`src/rtl/fsm9_acc_pkg.sv`:
```
// Shared types for the nine-state sequenced accumulator.
// State codes 9..15 are illegal and recover to S0.
package fsm9_acc_pkg;

    localparam int STATE_W    = 4;
    localparam int NUM_STATES = 9;

    typedef enum logic [STATE_W-1:0] {
        S0 = 4'd0,
        S1 = 4'd1,
        S2 = 4'd2,
        S3 = 4'd3,
        S4 = 4'd4,
        S5 = 4'd5,
        S6 = 4'd6,
        S7 = 4'd7,
        S8 = 4'd8
    } state_e;

endpackage

```
`src/rtl/fsm9_acc_if.sv`:
```
// Per-state advance conditions, per-state constants, operand and result bus.
// The master drives the controls; the slave (the accumulator) returns y.
interface fsm9_acc_if #(
    parameter int WIDTH = 4
);
    logic             i0, i1, i2, i3, i4, i5, i6, i7, i8;
    logic [WIDTH-1:0] c0, c1, c2, c3, c4, c5, c6, c7, c8;
    logic             en;
    logic [WIDTH-1:0] a;
    logic [WIDTH-1:0] y;

    modport master (
        output i0, i1, i2, i3, i4, i5, i6, i7, i8,
        output c0, c1, c2, c3, c4, c5, c6, c7, c8,
        output en, a,
        input  y
    );

    modport slave (
        input  i0, i1, i2, i3, i4, i5, i6, i7, i8,
        input  c0, c1, c2, c3, c4, c5, c6, c7, c8,
        input  en, a,
        output y
    );
endinterface

```
`src/rtl/fsm9_acc_next.sv`:
```
// Combinational next-state and constant-select for the nine-state ring.
// Illegal codes select a zero constant and return to S0.
module fsm9_next
    import fsm9_acc_pkg::*;
#(
    parameter int WIDTH = 4
) (
    input  state_e                           i_state,
    input  logic [NUM_STATES-1:0]            i_adv,
    input  logic [NUM_STATES-1:0][WIDTH-1:0] i_c,
    output state_e                           o_next,
    output logic [WIDTH-1:0]                 o_csel
);

    always_comb begin
        o_next = S0;
        o_csel = '0;
        case (i_state)
            S0: begin o_csel = i_c[0]; o_next = i_adv[0] ? S1 : S0; end
            S1: begin o_csel = i_c[1]; o_next = i_adv[1] ? S2 : S1; end
            S2: begin o_csel = i_c[2]; o_next = i_adv[2] ? S3 : S2; end
            S3: begin o_csel = i_c[3]; o_next = i_adv[3] ? S4 : S3; end
            S4: begin o_csel = i_c[4]; o_next = i_adv[4] ? S5 : S4; end
            S5: begin o_csel = i_c[5]; o_next = i_adv[5] ? S6 : S5; end
            S6: begin o_csel = i_c[6]; o_next = i_adv[6] ? S7 : S6; end
            S7: begin o_csel = i_c[7]; o_next = i_adv[7] ? S8 : S7; end
            S8: begin o_csel = i_c[8]; o_next = i_adv[8] ? S0 : S8; end
            default: begin
                o_next = S0;
                o_csel = '0;
            end
        endcase
    end

endmodule

```
`src/rtl/fsm9_acc.sv`:
```
// Nine-state controller with a registered y <= a + c[state] when enabled.
// y is purely registered, so feeding y back into a is a legal loop.
module fsm9_acc
    import fsm9_acc_pkg::*;
#(
    parameter int WIDTH = 4
) (
    input  logic       clock,
    input  logic       reset,
    fsm9_acc_if.slave  bus
);

    state_e                           r_state;
    logic [WIDTH-1:0]                 r_y;
    state_e                           w_next;
    logic [WIDTH-1:0]                 w_csel;
    logic [NUM_STATES-1:0]            w_adv;
    logic [NUM_STATES-1:0][WIDTH-1:0] w_c;

    assign w_adv = {bus.i8, bus.i7, bus.i6, bus.i5, bus.i4,
                    bus.i3, bus.i2, bus.i1, bus.i0};
    assign w_c   = {bus.c8, bus.c7, bus.c6, bus.c5, bus.c4,
                    bus.c3, bus.c2, bus.c1, bus.c0};

    fsm9_next #(.WIDTH(WIDTH)) u_next (
        .i_state (r_state),
        .i_adv   (w_adv),
        .i_c     (w_c),
        .o_next  (w_next),
        .o_csel  (w_csel)
    );

    // State advance ignores en; the sum wraps modulo 2^WIDTH.
    always_ff @(posedge clock) begin
        if (reset) begin
            r_state <= S0;
            r_y     <= '0;
        end else begin
            r_state <= w_next;
            if (bus.en)
                r_y <= bus.a + w_csel;
        end
    end

    assign bus.y = r_y;

endmodule

```
`src/flat_wrapper.sv`:
```
// flat-port wrapper written by rule: the top's interface ports become plain ports
module fsm9_acc_flat import fsm9_acc_pkg::*;
#(
    parameter int WIDTH = 4
)
  (clock, reset, bus_i0, bus_i1, bus_i2, bus_i3, bus_i4, bus_i5, bus_i6, bus_i7, bus_i8, bus_c0, bus_c1, bus_c2, bus_c3, bus_c4, bus_c5, bus_c6, bus_c7, bus_c8, bus_en, bus_a, bus_y);
  fsm9_acc_if #(.WIDTH(WIDTH)) bus_i ();
  input  logic clock;
  input  logic reset;
  input wire logic [$bits(bus_i.i0)-1:0] bus_i0;
  input wire logic [$bits(bus_i.i1)-1:0] bus_i1;
  input wire logic [$bits(bus_i.i2)-1:0] bus_i2;
  input wire logic [$bits(bus_i.i3)-1:0] bus_i3;
  input wire logic [$bits(bus_i.i4)-1:0] bus_i4;
  input wire logic [$bits(bus_i.i5)-1:0] bus_i5;
  input wire logic [$bits(bus_i.i6)-1:0] bus_i6;
  input wire logic [$bits(bus_i.i7)-1:0] bus_i7;
  input wire logic [$bits(bus_i.i8)-1:0] bus_i8;
  input wire logic [$bits(bus_i.c0)-1:0] bus_c0;
  input wire logic [$bits(bus_i.c1)-1:0] bus_c1;
  input wire logic [$bits(bus_i.c2)-1:0] bus_c2;
  input wire logic [$bits(bus_i.c3)-1:0] bus_c3;
  input wire logic [$bits(bus_i.c4)-1:0] bus_c4;
  input wire logic [$bits(bus_i.c5)-1:0] bus_c5;
  input wire logic [$bits(bus_i.c6)-1:0] bus_c6;
  input wire logic [$bits(bus_i.c7)-1:0] bus_c7;
  input wire logic [$bits(bus_i.c8)-1:0] bus_c8;
  input wire logic [$bits(bus_i.en)-1:0] bus_en;
  input wire logic [$bits(bus_i.a)-1:0] bus_a;
  output wire logic [$bits(bus_i.y)-1:0] bus_y;
  assign bus_i.i0 = bus_i0;
  assign bus_i.i1 = bus_i1;
  assign bus_i.i2 = bus_i2;
  assign bus_i.i3 = bus_i3;
  assign bus_i.i4 = bus_i4;
  assign bus_i.i5 = bus_i5;
  assign bus_i.i6 = bus_i6;
  assign bus_i.i7 = bus_i7;
  assign bus_i.i8 = bus_i8;
  assign bus_i.c0 = bus_c0;
  assign bus_i.c1 = bus_c1;
  assign bus_i.c2 = bus_c2;
  assign bus_i.c3 = bus_c3;
  assign bus_i.c4 = bus_c4;
  assign bus_i.c5 = bus_c5;
  assign bus_i.c6 = bus_c6;
  assign bus_i.c7 = bus_c7;
  assign bus_i.c8 = bus_c8;
  assign bus_i.en = bus_en;
  assign bus_i.a = bus_a;
  assign bus_y = bus_i.y;
  fsm9_acc #(.WIDTH(WIDTH)) u_core (.clock(clock), .reset(reset), .bus(bus_i));
endmodule
```
`config.mk`:
```
export PLATFORM = asap7
export DESIGN_NAME = fsm9_acc_flat
export DESIGN_NICKNAME = d
export VERILOG_FILES = /design/src/rtl/fsm9_acc_pkg.sv /design/src/rtl/fsm9_acc_if.sv /design/src/rtl/fsm9_acc_next.sv /design/src/rtl/fsm9_acc.sv /design/src/flat_wrapper.sv
export SDC_FILE = /design/constraint.sdc
export NUM_CORES = 1
export LEC_CHECK = 0
export BUFFER_PORTS_ARGS = -buffer_cell BUFx2_ASAP7_75t_R
export CAP_MARGIN = 10
export CORE_MARGIN = 1
export CORE_UTILIZATION = 28
export CORNER = WC
export DETAILED_ROUTE_END_ITERATION = 10
export PLACE_DENSITY = 0.56
export RECOVER_POWER = 25
export SKIP_LAST_GASP = 1
export SLEW_MARGIN = 20
export SYNTH_ARGS = -nofsm -noshare
export SYNTH_HDL_FRONTEND = slang
export SYNTH_SLANG_ARGS = --single-unit
```
`constraint.sdc`:
```
# times in ps, capacitances in fF
create_clock -name clock -period 552 [get_ports clock]
set_input_delay 55.2 -clock clock [delete_from_list [all_inputs] [get_ports clock]]
set_output_delay 55.2 -clock clock [all_outputs]
set_load 3 [all_outputs]
```
# ---- After elaboration in Yosys (flattened, before gate mapping)
# Cells that the tools add are included.
# Widths: inputs -> output; s select.
dict set report op_classes {
  add_sub_neg 1
  n_mul 0
  n_div 0
  order_cmp 0
  eq_ne 8
  shift 0
  n_mux 11
  bitwise 0
  reduce_logical 1
}
# op n
set ops {}
lappend ops {{$pmux 4 s9} 2}
lappend ops {{$eq 4x3->1 const B} 4}
lappend ops {{$eq 4x2->1 const B} 2}
lappend ops {{$mux 4} 2}
lappend ops {{$add 4x4->4} 1}
lappend ops {{$eq 4x1->1 const B} 1}
lappend ops {{$eq 4x4->1 const B} 1}
lappend ops {{$logic_not 4->1} 1}
lappend ops {{$mux 1} 4}
lappend ops {{$mux 2} 2}
lappend ops {{$mux 3} 1}
dict set report totals {
  reg_bits 8
  latch_bits 0
  ramBits 0
  rom_bits 0
  inputBits 52
  out_inout_bits 4
  word_cells 23
  memories 0
}

# ---- Depth between registers and ports, before layout
# Gate-level depths: netlist of the first run.
dict set report logic_depth {
  word_depth 3
  mapped_depth 11
}

# ---- By module
# Synthesis of the first run repeated with hierarchy kept, for this count alone.
dict set report hier_totals {
  cells_unflattened 131
  area_unflattened_um2 13.968
}
# module n_inst cells_each area_each_um2 seq_area_each_um2
set by_module_without_submodules {}
lappend by_module_without_submodules {fsm9_next 1 82 7.859 0.000}
lappend by_module_without_submodules {fsm9_acc 1 49 6.109 2.333}

# ---- Worst setup path before layout of the first run
# Ideal clock, no wire load.
dict set report synth_timing {
  kind {reg-to-reg}
  start {register u_core.r_state[2]}
  end {register u_core.r_y[2], in the netlist u_core.bus.y[2]}
  setup_time_ps 27.6
  arrival_time_ps 525.3
  required_ps 524.4
  path_slack_ps -0.9
  path_stages_with_launch 12
  n_path_buf 2
  path_cell_list {DFFHQNx1 -> INVx2 -> BUFx3 -> AND5x1 -> AO21x1 -> OA31x2 -> INVx1 -> FAx1 -> XNOR2x2 -> XNOR2x2 -> OA211x2 -> BUFx2}
}
dict set report synth_via {
  elab_chain_cells 3
  elab_cells_between_ends 11
  classes_between {add/sub (1); eq/ne (8); mux (1); reduce/logical (1)}
}
# item line_no
set synth_rtl {}
lappend synth_rtl {{from (decl)} fsm9_acc.sv:13} ;# state_e r_state;
lappend synth_rtl {{from (signal assigned)} fsm9_acc.sv:39} ;# r_state <= w_next;
lappend synth_rtl {{$eq 4x4->1 (tied with other cells)} fsm9_acc_next.sv:18} ;# case (i_state)
lappend synth_rtl {{$pmux 4 s9 *} fsm9_acc_next.sv:18}
lappend synth_rtl {{$add 4x4->4 *} fsm9_acc.sv:41} ;# r_y <= bus.a + w_csel;
lappend synth_rtl {{to (signal assigned)} fsm9_acc.sv:41}
lappend synth_rtl {{to (decl)} fsm9_acc.sv:14} ;# logic [WIDTH-1:0] r_y;
# Mark *: on every way between the ends. The rest lies on a longest branch, timed or not.
# A chain may end at the register's enable or synchronous reset.

# ---- Final worst setup path of the first run
dict set report layout_timing {
  start {register u_core.r_state[2]}
  end {register u_core.r_y[3], in the netlist u_core.bus.y[3]}
}
# The elaborated chain is that of the path after synthesis.

==> run summary, run 1 <==
After detailed routing, the M3 layer carries 178 µm of wire. Worst clock skew on the final layout: 3.80 ps. In the final layout, the share of cells above drive strength 1 is 56.8%. For the sequential-to-total area share from yosys stat, the log shows 16.0%. Walking the worst path, the cells encountered are BUFx6f > AND2x2 > AO21x1 > AO32x1 > OR4x1 > OA211x2 > OR5x1 > OA211x2. The share of synthesized area in the top cell type comes to 16.0%. The largest net degree at the start of global routing is 21.

Most frequent cell after synthesis: AND3x1_ASAP7_75t_R. The maximum fanout encountered on the critical timing path was 20; the net count of the mapped netlist was 190. The layout has 281 filler cells. The utilization after layout was 39.9%. TritonCTS built the clock tree.

For the yosys synthesis warning count, the log shows 1. Dividing the synthesized area by the synthesized cell count gives 0.106 µm². The congestion estimate from routability-driven global placement came to 0.492. The routed via count came out at 1455.

For the via count of the first global-routing pass, the log shows 1406. Setup slack on the critical path of the routed design comes to 20.6 ps. Once the floorplan was initialized, standard cells occupied 28.9% of the core. The top layer reached by signal wires is M5. The first global-routing pass estimated 653 µm of wire. Across the VDD grid, the largest voltage drop is 0.680 mV. The most frequently used flop master after synthesis is DFFHQNx1_ASAP7_75t_R. The amount of wire on M4 after detailed routing came out at 41 µm. The count of final hold-check violations was 0; the number of max-cap violations was 0.

Once layout is done, the placed cells without fillers occupy 20.1 µm². For this design the static power due to leakage is 241 nW. In this run, the number of DRC markers left after iteration 0 of detailed routing was 61.

In this design, the largest share of critical-path delay is due to compound AO/OA/AOI/OAI gates. For the synthesized instance count, the log shows 137. By area the synthesized netlist is led by DFFHQNx1_ASAP7_75t_R (16%), AND3x1_ASAP7_75t_R (10%), AND2x2_ASAP7_75t_R (9.6%). The total area inside the core boundary comes to 50.4 µm².

The logs give 8 for the clock net sink count and 0 for the number of antenna diodes. In this run the clock root is driven by a BUFx2_ASAP7_75t_R. Dividing total power by cell area gives a power density of 2740 mW/mm².

The run gives 247 as the final layout net count. The run gives 1880 MHz as the maximum clock frequency. The count of buffers added on input and output ports is 55.

Across all register-to-register paths, the minimum setup slack is 21 ps. The cell with the biggest individual delay on the critical path is DFFHQNx1_ASAP7_75t_R. The number of different library cells used by synthesis comes to 29. The number of nets still failing antenna checks after routing was 0. In this run the deepest clock path goes through 2 buffers.

Counting flops and latches in the post-synthesis netlist gives 8. The run gives 19.5 ps as the worst slack at placement. Measured along the y axis, the die boundary spans 9.22 µm. In this run the core area contains 26 standard-cell rows. The slew at the pin with the worst max-slew slack came out at 87.1 ps. The capturing element type of the critical path is a register.

The M2 wire length is 157 µm. The logs give 0 for the final number of max-transition violations and 72.8% for the normalized max-slew margin. The mapped cell area is 14.6 µm², and the clock buffer count from CTS is 3. The total routing usage reported by global routing was 5.95%; the overall die area was 84.9 µm².

Setup repair after global routing left no endpoint under its margin. The setup path with the least slack is of type register to register. After detailed routing, the average wire length per cell comes to 1.64 µm.

The worst setup path is launched from a register. Hold is met by 15.3 ps. Using the TritonRoute via totals, the vias-per-cell ratio works out to 5.96. STA puts the critical path data required time at 601 ps.

From synthesis to final layout, the design area changed by 37.9%. Cell repeated most along the worst path: OA211x2_ASAP7_75t_R. For the number of design rule violations left after detail routing, the log shows 0. Clock-pin slew was measured on the worst setup and hold paths at 26 ps. The biggest area contributor in the post-synthesis netlist is DFFHQNx1_ASAP7_75t_R.

The count of buffering cells on the critical path with inverters included is 1. After synthesis, the most frequently instantiated cells are AND3x1_ASAP7_75t_R (17), AND2x2_ASAP7_75t_R (16), AO21x1_ASAP7_75t_R (15), INVx1_ASAP7_75t_R (14), OA211x2_ASAP7_75t_R (12). The clock latency of the later-clocked register in the worst-skew pair came out at 56 ps.

Gates resized during post-CTS repair numbered 0. Data arrives at the worst endpoint at 581 ps. The routed design has 401 µm of wire. The total setup violations reported at the end of the flow is 0, and the number of search-and-repair iterations in the first detailed-routing pass is 4. The flow ran to the end, and the final reports show no timing, DRC or antenna violations. The logs give 1 for the maximum level of the CTS H-tree and 0 for the remaining global-route overflow. The die is 9.22 µm wide. On the worst path, the slowest cell contributes a delay of 98 ps. The final worst-path cycle share was 96.3%. 56 I/O pins were placed. Detailed placement HPWL: 346 µm.

Adding up every negative setup slack in the final design gives 0 ps. Summing all placed instances gives a cell area of 19.8 µm². Path type of the worst min-delay path: input port to register.

The post-route minimum period works out to 531 ps. The proportion of register bits with asynchronous set or reset after synthesis is 0%.
-- where the power goes --
group	switching, mW	internal, mW
Combinational	0.0118	0.0176
Sequential	0.00101	0.0154
Clock	0.00468	0.00433
-- final timing paths --
| kind | start | to | cells after the start |
|---|---|---|---|
| max | u_core.r_state[2] | u_core.bus.y[3] | 8 |
| min | reset | u_core.bus.y[0] | 2 |
| max reg2reg | u_core.r_state[2] | u_core.bus.y[3] | 8 |
| min reg2reg | u_core.bus.y[2] | u_core.bus.y[2] | 2 |
-- logic make-up (layout without fill, tap and decap cells) --
family | after synthesis | in the layout | share of synthesized area, %
AND/OR/NAND/NOR | 55 | 55 | 34.4
AO/OA/AOI/OAI | 41 | 41 | 31.6
buffers and inverters | 28 | 83 | 12.2
flip-flops | 8 | 8 | 16.0
XOR/XNOR | 4 | 4 | 4.40
adder cells (fa/ha/maj) | 1 | 1 | 1.40
-- registers in the layout, indices dropped and copies added, names as in the netlist --
signal and flops:
u_core.r_state 4, u_core.bus.y 4
-- through the flow --
step / cells / total power [mW]
3_5_place_dp: 240 / 0.0465
3_3_place_gp: 240 / 0.0465
4_1_cts: 243 / 0.0552
2_1_floorplan: 137 / 0.0391
6_report: 244 / 0.0551
5_1_grt: 244 / 0.0572
-- per-layer routing --
metal / track usage [%] / vias up
M7: 0 / -
M6: 0 / 0
M5: 2.19 / 0
M4: 3.28 / 26
M3: 10.9 / 94
M2: 12.7 / 733
M1: - / 602
-- worst register-to-register path: stages (launching register included) --
cell                  delay [ps]
DFFHQNx1_ASAP7_75t_R          98
BUFx6f_ASAP7_75t_R            49
AND2x2_ASAP7_75t_R            43
AO21x1_ASAP7_75t_R            32
AO32x1_ASAP7_75t_R            51
OR4x1_ASAP7_75t_R             63
OA211x2_ASAP7_75t_R           61
OR5x1_ASAP7_75t_R             71
OA211x2_ASAP7_75t_R           58
-- cells in the final DEF (no fill, tap or decap), types with 4 or more instances in the layout --
| cell type | instances |
|---|---|
| BUFx2_ASAP7_75t_R | 66 |
| AND2x2_ASAP7_75t_R | 16 |
| OA211x2_ASAP7_75t_R | 12 |
| OR3x1_ASAP7_75t_R | 5 |
| DFFHQNx1_ASAP7_75t_R | 8 |
| NAND2x1_ASAP7_75t_R | 4 |
| AND4x1_ASAP7_75t_R | 4 |
| AND3x1_ASAP7_75t_R | 17 |
| AO21x1_ASAP7_75t_R | 15 |
| NOR2x1_ASAP7_75t_R | 4 |
| AO32x1_ASAP7_75t_R | 6 |
| INVx1_ASAP7_75t_R | 13 |
-- final cells by class --
type	count	area [µm²]	share of cell area [%]
tap	52	1.52	7.54
timing repair buffer	65	4.88	24.3
multi-input combinational	101	10.5	52.1
inverter	15	0.685	3.41
clock buffer	3	0.219	1.09
sequential	8	2.33	11.6
-- timing repair --
item,CTS,global route
setup buffers,0,1
hold buffers,0,0
setup endpoints to repair,0,1
No activity file was read; power rests on OpenSTA's default activity.
==> run 2: changes to the inputs <==
--- a/config.mk
+++ b/config.mk
@@ -11,7 +11,6 @@
 export CORE_UTILIZATION = 28
 export CORNER = WC
 export DETAILED_ROUTE_END_ITERATION = 10
-export PLACE_DENSITY = 0.56
 export RECOVER_POWER = 25
 export SKIP_LAST_GASP = 1
 export SLEW_MARGIN = 20
==> run 2 against run 1 <==
  * Combinational power barely moved
  * Critical path depth increased by 2
  * Largest cell class unchanged
  * Total power decreased by 0.71%
  * Clock skew decreased by 0.14 ps
  * Non-clock buffer count down 2
  * First-iteration DRC count grew 13%
  * Critical path type unchanged
  * Critical endpoint is now u_core.bus.y[2]
  * Global-route usage is 0.099 points lower
  * Hold slack improved by 0.57 ps
  * Via count shrank 2.7%
  * Final cell count down 0.82%
  * Clock-buffer cell count unchanged
==> run summary, run 2 (synthesized netlist as in run 1, its figures left out) <==
The run finished with clean final reports. Synthesis-to-layout area growth: 37.0% (was 37.9%). Setup repair after global routing left no endpoint under its margin. The total setup violations reported at the end of the flow is 0 (unchanged). Critical path cell sequence: BUFx6f > AND2x2 > AO21x1 > AO222x2 > OA31x2 > INVx1 > FAx1 > XNOR2x2 > XNOR2x2 > OA211x2 (was BUFx6f > AND2x2 > AO21x1 > AO32x1 > OR4x1 > OA211x2 > OR5x1 > OA211x2). The switching component of the power is 17.4 µW (was 17.5 µW), and the required time of the critical path is 601 ps (about the same).

The run gives 49 µm (was 41 µm) as the amount of wire on M4 after detailed routing. TritonCTS built the clock tree. For the final layout net count, the log shows 245 (was 247). The maximum clock frequency is 1860 MHz (was 1880 MHz), and the M2 wire length is 159 µm (was 157 µm).

Overall die area: 84.9 µm² (unchanged). The run gives 1451 (was 1406) as the via count of the first global-routing pass. The depth of the worst register-to-register path was 10 (was 8). Post-CTS repair timing setup buffer count: 0 (unchanged).

The average detailed-routed wire length per instance was 1.63 µm (was 1.64 µm); the total negative slack was 0 ps (unchanged). Violation count after the first detailed-route iteration: 69 (was 61). The cell with the biggest individual delay on the critical path was DFFHQNx1_ASAP7_75t_R (unchanged).

The tools report the largest net degree at the start of global routing as 22 (was 21). Width of the die: 9.22 µm (unchanged). Leading cell types in the layout, fill and taps excluded: BUFx2_ASAP7_75t_R (63), AND3x1_ASAP7_75t_R (17), AND2x2_ASAP7_75t_R (16), AO21x1_ASAP7_75t_R (15), INVx1_ASAP7_75t_R (13) (was BUFx2_ASAP7_75t_R (66), AND3x1_ASAP7_75t_R (17), AND2x2_ASAP7_75t_R (16), AO21x1_ASAP7_75t_R (15), INVx1_ASAP7_75t_R (13)). The tools report the global-route wire length before repair as 642 µm (was 653 µm). The kind of cell adding the most delay to the critical path was compound AO/OA/AOI/OAI gates (unchanged).

The power density of the placed cells came out at 2740 mW/mm² (about the same). The run gives 5.85% (was 5.95%) as the total routing usage reported by global routing. The layout cell share with drive strength beyond 1 came out at 56.3% (was 56.8%). Registers with the highest flip-flop counts: u_core.bus.y x4, u_core.r_state x4 (unchanged). The run gives 50.4 µm² (unchanged) as the total core area. The cell repeated most along the worst path is XNOR2x2_ASAP7_75t_R (was OA211x2_ASAP7_75t_R). The worst vdd rail ir drop was 0.644 mV (was 0.680 mV); the clock-pin slew reported for the worst setup and hold paths after clock tree synthesis was 25 ps (was 26 ps).

The tools report the maximum clock path buffer count as 2 (unchanged). The run gives 289 (was 281) as the count of filler cells inserted in the layout. The run gives 30.0% (was 29.9%) as the share of total power in sequential cells.

Most common library cell in the layout ignoring fill and taps: BUFx2_ASAP7_75t_R (unchanged). The cell depth of the worst min-delay path is 2 (unchanged), and the die extent in y is 9.22 µm (unchanged). The run gives 340 µm (was 346 µm) as the detailed placement HPWL.

Slew at the pin with the worst max-slew slack: 68.1 ps (was 87.1 ps). The launch instance of the worst min-delay path is reset (unchanged). The post-layout total power came out at 54.7 µW (was 55.1 µW).

The leakage power of the design was 240 nW (was 241 nW). The tools report the worst clock skew on the final layout as 3.66 ps (was 3.80 ps). Number of nets still failing antenna checks after routing: 0 (unchanged). The maximum fanout encountered on the critical timing path came out at 21 (was 20). The tools report the origin of the critical flop-to-flop path as u_core.r_state[2] (unchanged). The startpoint type of the worst setup path is a register (unchanged). The worst min-delay path endpoint is u_core.bus.y[0] (unchanged). The number of design rule violations left after detail routing was 0 (unchanged); the utilization after layout was 39.6% (was 39.9%). The critical register-to-register path endpoint is u_core.bus.y[2] (was u_core.bus.y[3]). The tools report the initial core utilization as 28.9% (unchanged). The run gives 0 (unchanged) as the number of antenna diodes.

The logs give 1415 (was 1455) for the routed via count and 3 (unchanged) for the clock buffer count from CTS. The run gives 394 µm (was 401 µm) as the final wirelength. The total number of placement rows was 26 (unchanged). For the number of max-cap violations, the log shows 0 (unchanged). For the count of final hold-check violations, the log shows 0 (unchanged). Share of power burned in combinational logic: 53.8% (about the same).

Worst setup slack after layout: 15.5 ps (was 20.6 ps). The category of the critical setup timing path was register to register (unchanged). The clock network power share is 16.2% (was 16.4%). The tools report the data arrival time at the worst-slack endpoint as 585 ps (was 581 ps).

Worst slack at placement: 15.9 ps (was 19.5 ps). The run gives 163 µm (was 178 µm) as the total M3 wirelength after detailed routing. The run gives 37.1 µW (was 37.3 µW) as the cell internal power dissipation. The run gives 0 (unchanged) as the final number of max-transition violations.

The tools report the maximum level of the CTS H-tree as 1 (unchanged). The number of search-and-repair iterations in the first detailed-routing pass is 3 (was 4). The hold slack was 15.9 ps (was 15.3 ps); the post-route minimum period was 537 ps (was 531 ps).

For the number of top-level pins, the log shows 56 (unchanged). Capturing element type of the critical path: a register (unchanged). The flop-to-flop setup slack was 15 ps (was 21 ps). The root buffer cell is BUFx2_ASAP7_75t_R (unchanged). Switching part of the total power: 31.7% (was 31.8%). The largest stage delay on the critical path came out at 92 ps (was 98 ps). The number of vias per cell after detailed routing is 5.85 (was 5.96), and the remaining global-route overflow is 0 (unchanged). Final weighted congestion in routability-driven placement: 0.516 (was 0.492). The normalized max-slew margin is 78.7% (was 72.8%), and the count of buffering cells on the critical path with inverters included is 2 (was 1). The final worst-path cycle share was 97.2% (was 96.3%). Port buffer count: 55 (unchanged). The hold buffer count at cts is 0 (unchanged). The clock net sink count is 8 (unchanged), and the clock latency of the later-clocked register in the worst-skew pair is 56 ps (about the same). The path type of the worst min-delay path was input port to register (unchanged).
[run 2: power by group through the flow]
stage	clock [mW]	sequential (mW)	combinational, mW
finish	0.00888	0.0164	0.0294
global route	0.00958	0.0165	0.0309
CTS	0.00899	0.0164	0.0296
detailed placement	0	0.0168	0.0295
global placement	0	0.0168	0.0295
floorplan	0	0.0169	0.0222
[run 2: worst reg2reg max path, delay by kind of cell, from the launching register on]
| family | cells | stage delay (ps) |
|---|---|---|
| AOI/OAI and AO/OA | 4 | 192 |
| xor gates and xnor gates | 2 | 101 |
| adders and majority gates | 1 | 35 |
| buffers and inverters | 2 | 73 |
| DFF | 1 | 92 |
| and+or+nand+nor | 1 | 38 |
[run 2: routing by layer]
metal / share of wire (%) / global-route usage [%]
M4: 12 / 3.80
M7: 0 / 0
M6: 0 / 0
M2: 40 / 13.1
M5: 5.3 / 1.99
M3: 41 / 9.95
[run 2: worst max path at each step]
stage	slack, ps	startpoint	end	cells after the start
final	15	u_core.r_state[2]	u_core.bus.y[2]	10
after global routing	3	u_core.r_state[2]	u_core.bus.y[2]	10
after CTS	15	u_core.r_state[2]	u_core.bus.y[2]	10
after detailed placement	16	u_core.r_state[1]	u_core.bus.y[2]	9
after global placement	22	u_core.r_state[2]	u_core.bus.y[2]	10
after floorplan	1	u_core.r_state[1]	u_core.bus.y[2]	10
[run 2: final cells by class]
type | instances | area, µm² | share of cell area, %
multi-input cells | 101 | 10.5 | 52.4
repair buffers | 63 | 4.75 | 23.8
flip-flops and latches | 8 | 2.33 | 11.7
well taps | 52 | 1.52 | 7.59
inverters | 15 | 0.685 | 3.43
clock buffers | 3 | 0.219 | 1.09
[run 2: what timing repair did]
| item | in CTS | in global routing |
|---|---|---|
| endpoints found under the setup margin | 0 | 1 |
| gates resized for setup | 0 | 1 |
| endpoints found under the hold margin | 0 | 0 |
[run 2: per-stage QoR]
stage               cells  instance area, µm²
floorplan             137                14.6
global placement      239                19.7
detailed placement    239                19.7
CTS                   242                20.0
global route          242                20.0
finish                242                20.0
==> run 3: changes to the inputs <==
--- a/config.mk
+++ b/config.mk
@@ -8,9 +8,11 @@
 export BUFFER_PORTS_ARGS = -buffer_cell BUFx2_ASAP7_75t_R
 export CAP_MARGIN = 10
 export CORE_MARGIN = 1
-export CORE_UTILIZATION = 28
+export CORE_UTILIZATION = 43
 export CORNER = WC
 export DETAILED_ROUTE_END_ITERATION = 10
+export HOLD_SLACK_MARGIN = 3.0
+export PLACE_DENSITY = 0.78
 export RECOVER_POWER = 25
 export SKIP_LAST_GASP = 1
 export SLEW_MARGIN = 20
==> run 3 against run 2 <==
  * Clock-buffer cell count unchanged
  * Final cell count decreased by 3.3%
  * Global-route usage increased by 2.3 points
  * Non-clock buffer count increased by 2
  * Sequential power about the same
  * Die area decreased by 28%
  * Critical path depth unchanged
  * Maximum frequency about the same
  * Combinational power about the same
  * Clock skew increased by 0.12 ps
  * Worst setup slack got worse by 0.27 ps
  * Register-to-register slack about the same
  * Largest power group unchanged
==> run summary, run 3 (synthesized netlist as in run 1, its figures left out) <==
Final worst-path cycle share: 97.2% (about the same). The slew at the pin with the worst max-slew slack is 85.0 ps (was 68.1 ps). The violation count after the first detailed-route iteration was 26 (was 69); the routed via count was 1507 (was 1415).

The cell internal power dissipation was 37.2 µW (was 37.1 µW). The count of placed standard cells including taps came out at 231 (was 239). The final weighted congestion in routability-driven placement is 0.511 (was 0.516), and the maximum fanout encountered on the critical timing path is 4 (was 21). The logs give 0 (unchanged) for the number of antenna diodes and 17.7 µW (was 17.4 µW) for the switching component of the power. The logs give 247 (was 245) for the final layout net count and 1 (unchanged) for the maximum level of the CTS H-tree.

The overall die area was 61.2 µm² (was 84.9 µm²); the count of placed standard cells in the final layout, fillers left out was 234 (was 242). Number of top-level pins: 56 (unchanged). The tools report the leakage power of the design as 239 nW (was 240 nW). The global-route wire length before repair is 620 µm (was 642 µm), and the worst slack at placement is 20.6 ps (was 15.9 ps). The logs give 0 (unchanged) for the post-CTS repair timing setup buffer count and 0 (unchanged) for the total setup violations reported at the end of the flow. For the amount of wire on M4 after detailed routing, the log shows 45 µm (was 49 µm). The post-route minimum period came out at 537 ps (about the same). Registers with the highest flip-flop counts: u_core.bus.y x4, u_core.r_state x4 (unchanged). The largest net degree at the start of global routing was 18 (was 22); the worst setup slack after layout was 15.2 ps (was 15.5 ps). Category of the critical setup timing path: register to register (unchanged). The final number of max-transition violations was 0 (unchanged); the number of vias per cell after detailed routing was 6.44 (was 5.85).

The via count of the first global-routing pass was 1571 (was 1451). Leading cell types in the layout, fill and taps excluded: BUFx2_ASAP7_75t_R (66), AND3x1_ASAP7_75t_R (17), AND2x2_ASAP7_75t_R (16), AO21x1_ASAP7_75t_R (15), INVx1_ASAP7_75t_R (13) (was BUFx2_ASAP7_75t_R (63), AND3x1_ASAP7_75t_R (17), AND2x2_ASAP7_75t_R (16), AO21x1_ASAP7_75t_R (15), INVx1_ASAP7_75t_R (13)). The tools report the hold slack as 14.6 ps (was 15.9 ps). The clock network power share was 16.5% (was 16.2%).

Setup repair after global routing left no endpoint under its margin. The tools report the total M3 wirelength after detailed routing as 198 µm (was 163 µm). The worst clock skew on the final layout came out at 3.78 ps (was 3.66 ps). The synthesis-to-layout area growth came out at 35.5% (was 37.0%). Layout cell share with drive strength beyond 1: 56.8% (was 56.3%). The clock net sink count came out at 8 (unchanged).

The remaining global-route overflow came out at 0 (unchanged). The tools report the total core area as 32.8 µm² (was 50.4 µm²). The clock-pin slew reported for the worst setup and hold paths after clock tree synthesis was 26 ps (was 25 ps); the number of nets still failing antenna checks after routing was 0 (unchanged). Normalized max-slew margin: 73.4% (was 78.7%). The width of the die works out to 7.82 µm (was 9.22 µm). Most common library cell in the layout ignoring fill and taps: BUFx2_ASAP7_75t_R (unchanged). Number of max-cap violations: 0 (unchanged). The tools report the share of total power in sequential cells as 30.0% (about the same).

The detailed placement HPWL came out at 331 µm (was 340 µm). The root buffer cell is BUFx2_ASAP7_75t_R (unchanged). The logs give 53.5% (was 53.8%) for the share of power burned in combinational logic and 8.12% (was 5.85%) for the total routing usage reported by global routing. The logs give 0 (unchanged) for the count of final hold-check violations and 3 (unchanged) for the clock buffer count from CTS. The tools report the required time of the critical path as 602 ps (was 601 ps).

The count of filler cells inserted in the layout came out at 214 (was 289). The path type of the worst min-delay path was input port to register (unchanged). Number of design rule violations left after detail routing: 0 (unchanged). The maximum clock path buffer count is 2 (unchanged). The clock latency of the later-clocked register in the worst-skew pair was 57 ps (was 56 ps).

The worst vdd rail ir drop was 1.84 mV (was 0.644 mV); the total of cells resized after clock tree synthesis was 0 (unchanged). The utilization after layout is 60.3% (was 39.6%), and the die extent in y is 7.82 µm (was 9.22 µm). Total number of placement rows: 21 (was 26). The logs give 44.5% (was 28.9%) for the initial core utilization and 0 ps (unchanged) for the total negative slack.

The port buffer count was 55 (unchanged); the hold buffer count at cts was 0 (unchanged). The power density of the placed cells was 2790 mW/mm² (was 2740 mW/mm²); the area of the multi-input gates was 10.5 µm² (unchanged). Data arrival time at the worst-slack endpoint: 587 ps (was 585 ps). The maximum clock frequency is 1860 MHz (about the same).

The average detailed-routed wire length per instance works out to 1.63 µm (about the same). The logs give 2.33 µm² (unchanged) for the sequential cell area and 3 (unchanged) for the number of search-and-repair iterations in the first detailed-routing pass. The tools report the M2 wire length as 113 µm (was 159 µm).

Capturing element type of the critical path: a register (unchanged). TritonCTS built the clock tree. The tools report the startpoint type of the worst setup path as a register (unchanged). The run finished with clean final reports.

The final wirelength came out at 382 µm (was 394 µm). Switching part of the total power: 32.1% (was 31.7%).
==> run 3: changes by cell type in the layout (fill, tap and decap cells not counted), sizes merged <==
cell  before  now
BUF       66   68
==> run 3: routing by layer <==
| layer | track usage (%) | share of wire (%) |
|---|---|---|
| M6 | 0 | 0 |
| M2 | 14.1 | 30 |
| M5 | 3.46 | 6.5 |
| M4 | 4.03 | 12 |
| M7 | 0 | 0 |
| M3 | 18.0 | 52 |
==> run 3: layout make-up <==
class                           instances  area share [%]
Multi-Input combinational cell        101            53.0
Timing Repair Buffer                   65            24.4
Sequential cell                         8            11.8
Tap cell                               42            6.20
Inverter                               15            3.47
Clock buffer                            3            1.11
==> run 3: worst paths after layout <==
check,start,to,slack (ps),depth (start not counted)
max,u_core.r_state[2],u_core.bus.y[2],15,10
min,reset,u_core.bus.y[0],15,2
max reg2reg,u_core.r_state[2],u_core.bus.y[2],15,10
min reg2reg,u_core.bus.y[0],u_core.bus.y[0],121,3
==> run 3: critical path, stage by stage (launching register included) <==
cell and delay, ps:
DFFHQNx1_ASAP7_75t_R 98, BUFx2_ASAP7_75t_R 47, AND2x2_ASAP7_75t_R 32, AO21x1_ASAP7_75t_R 32
AO222x2_ASAP7_75t_R 69, OA31x2_ASAP7_75t_R 43, INVx1_ASAP7_75t_R 25, FAx1_ASAP7_75t_R 36
XNOR2x2_ASAP7_75t_R 50, XNOR2x2_ASAP7_75t_R 51, OA211x2_ASAP7_75t_R 48
==> run 3: stage by stage <==
step	cell area (µm²)	power [mW]
after global placement	19.5	0.0460
after detailed placement	19.5	0.0464
after CTS	19.8	0.0552
after global routing	19.8	0.0573
after floorplan	14.6	0.0391
final	19.8	0.0551
==> run 3: power groups by stage <==
stage          logic [mW]  clock network, mW  registers, mW
5_1_grt            0.0307            0.00991         0.0166
6_report           0.0295            0.00911         0.0165
3_5_place_dp       0.0294                  0         0.0170
2_1_floorplan      0.0222                  0         0.0169
3_3_place_gp       0.0291                  0         0.0169
4_1_cts            0.0295            0.00920         0.0165
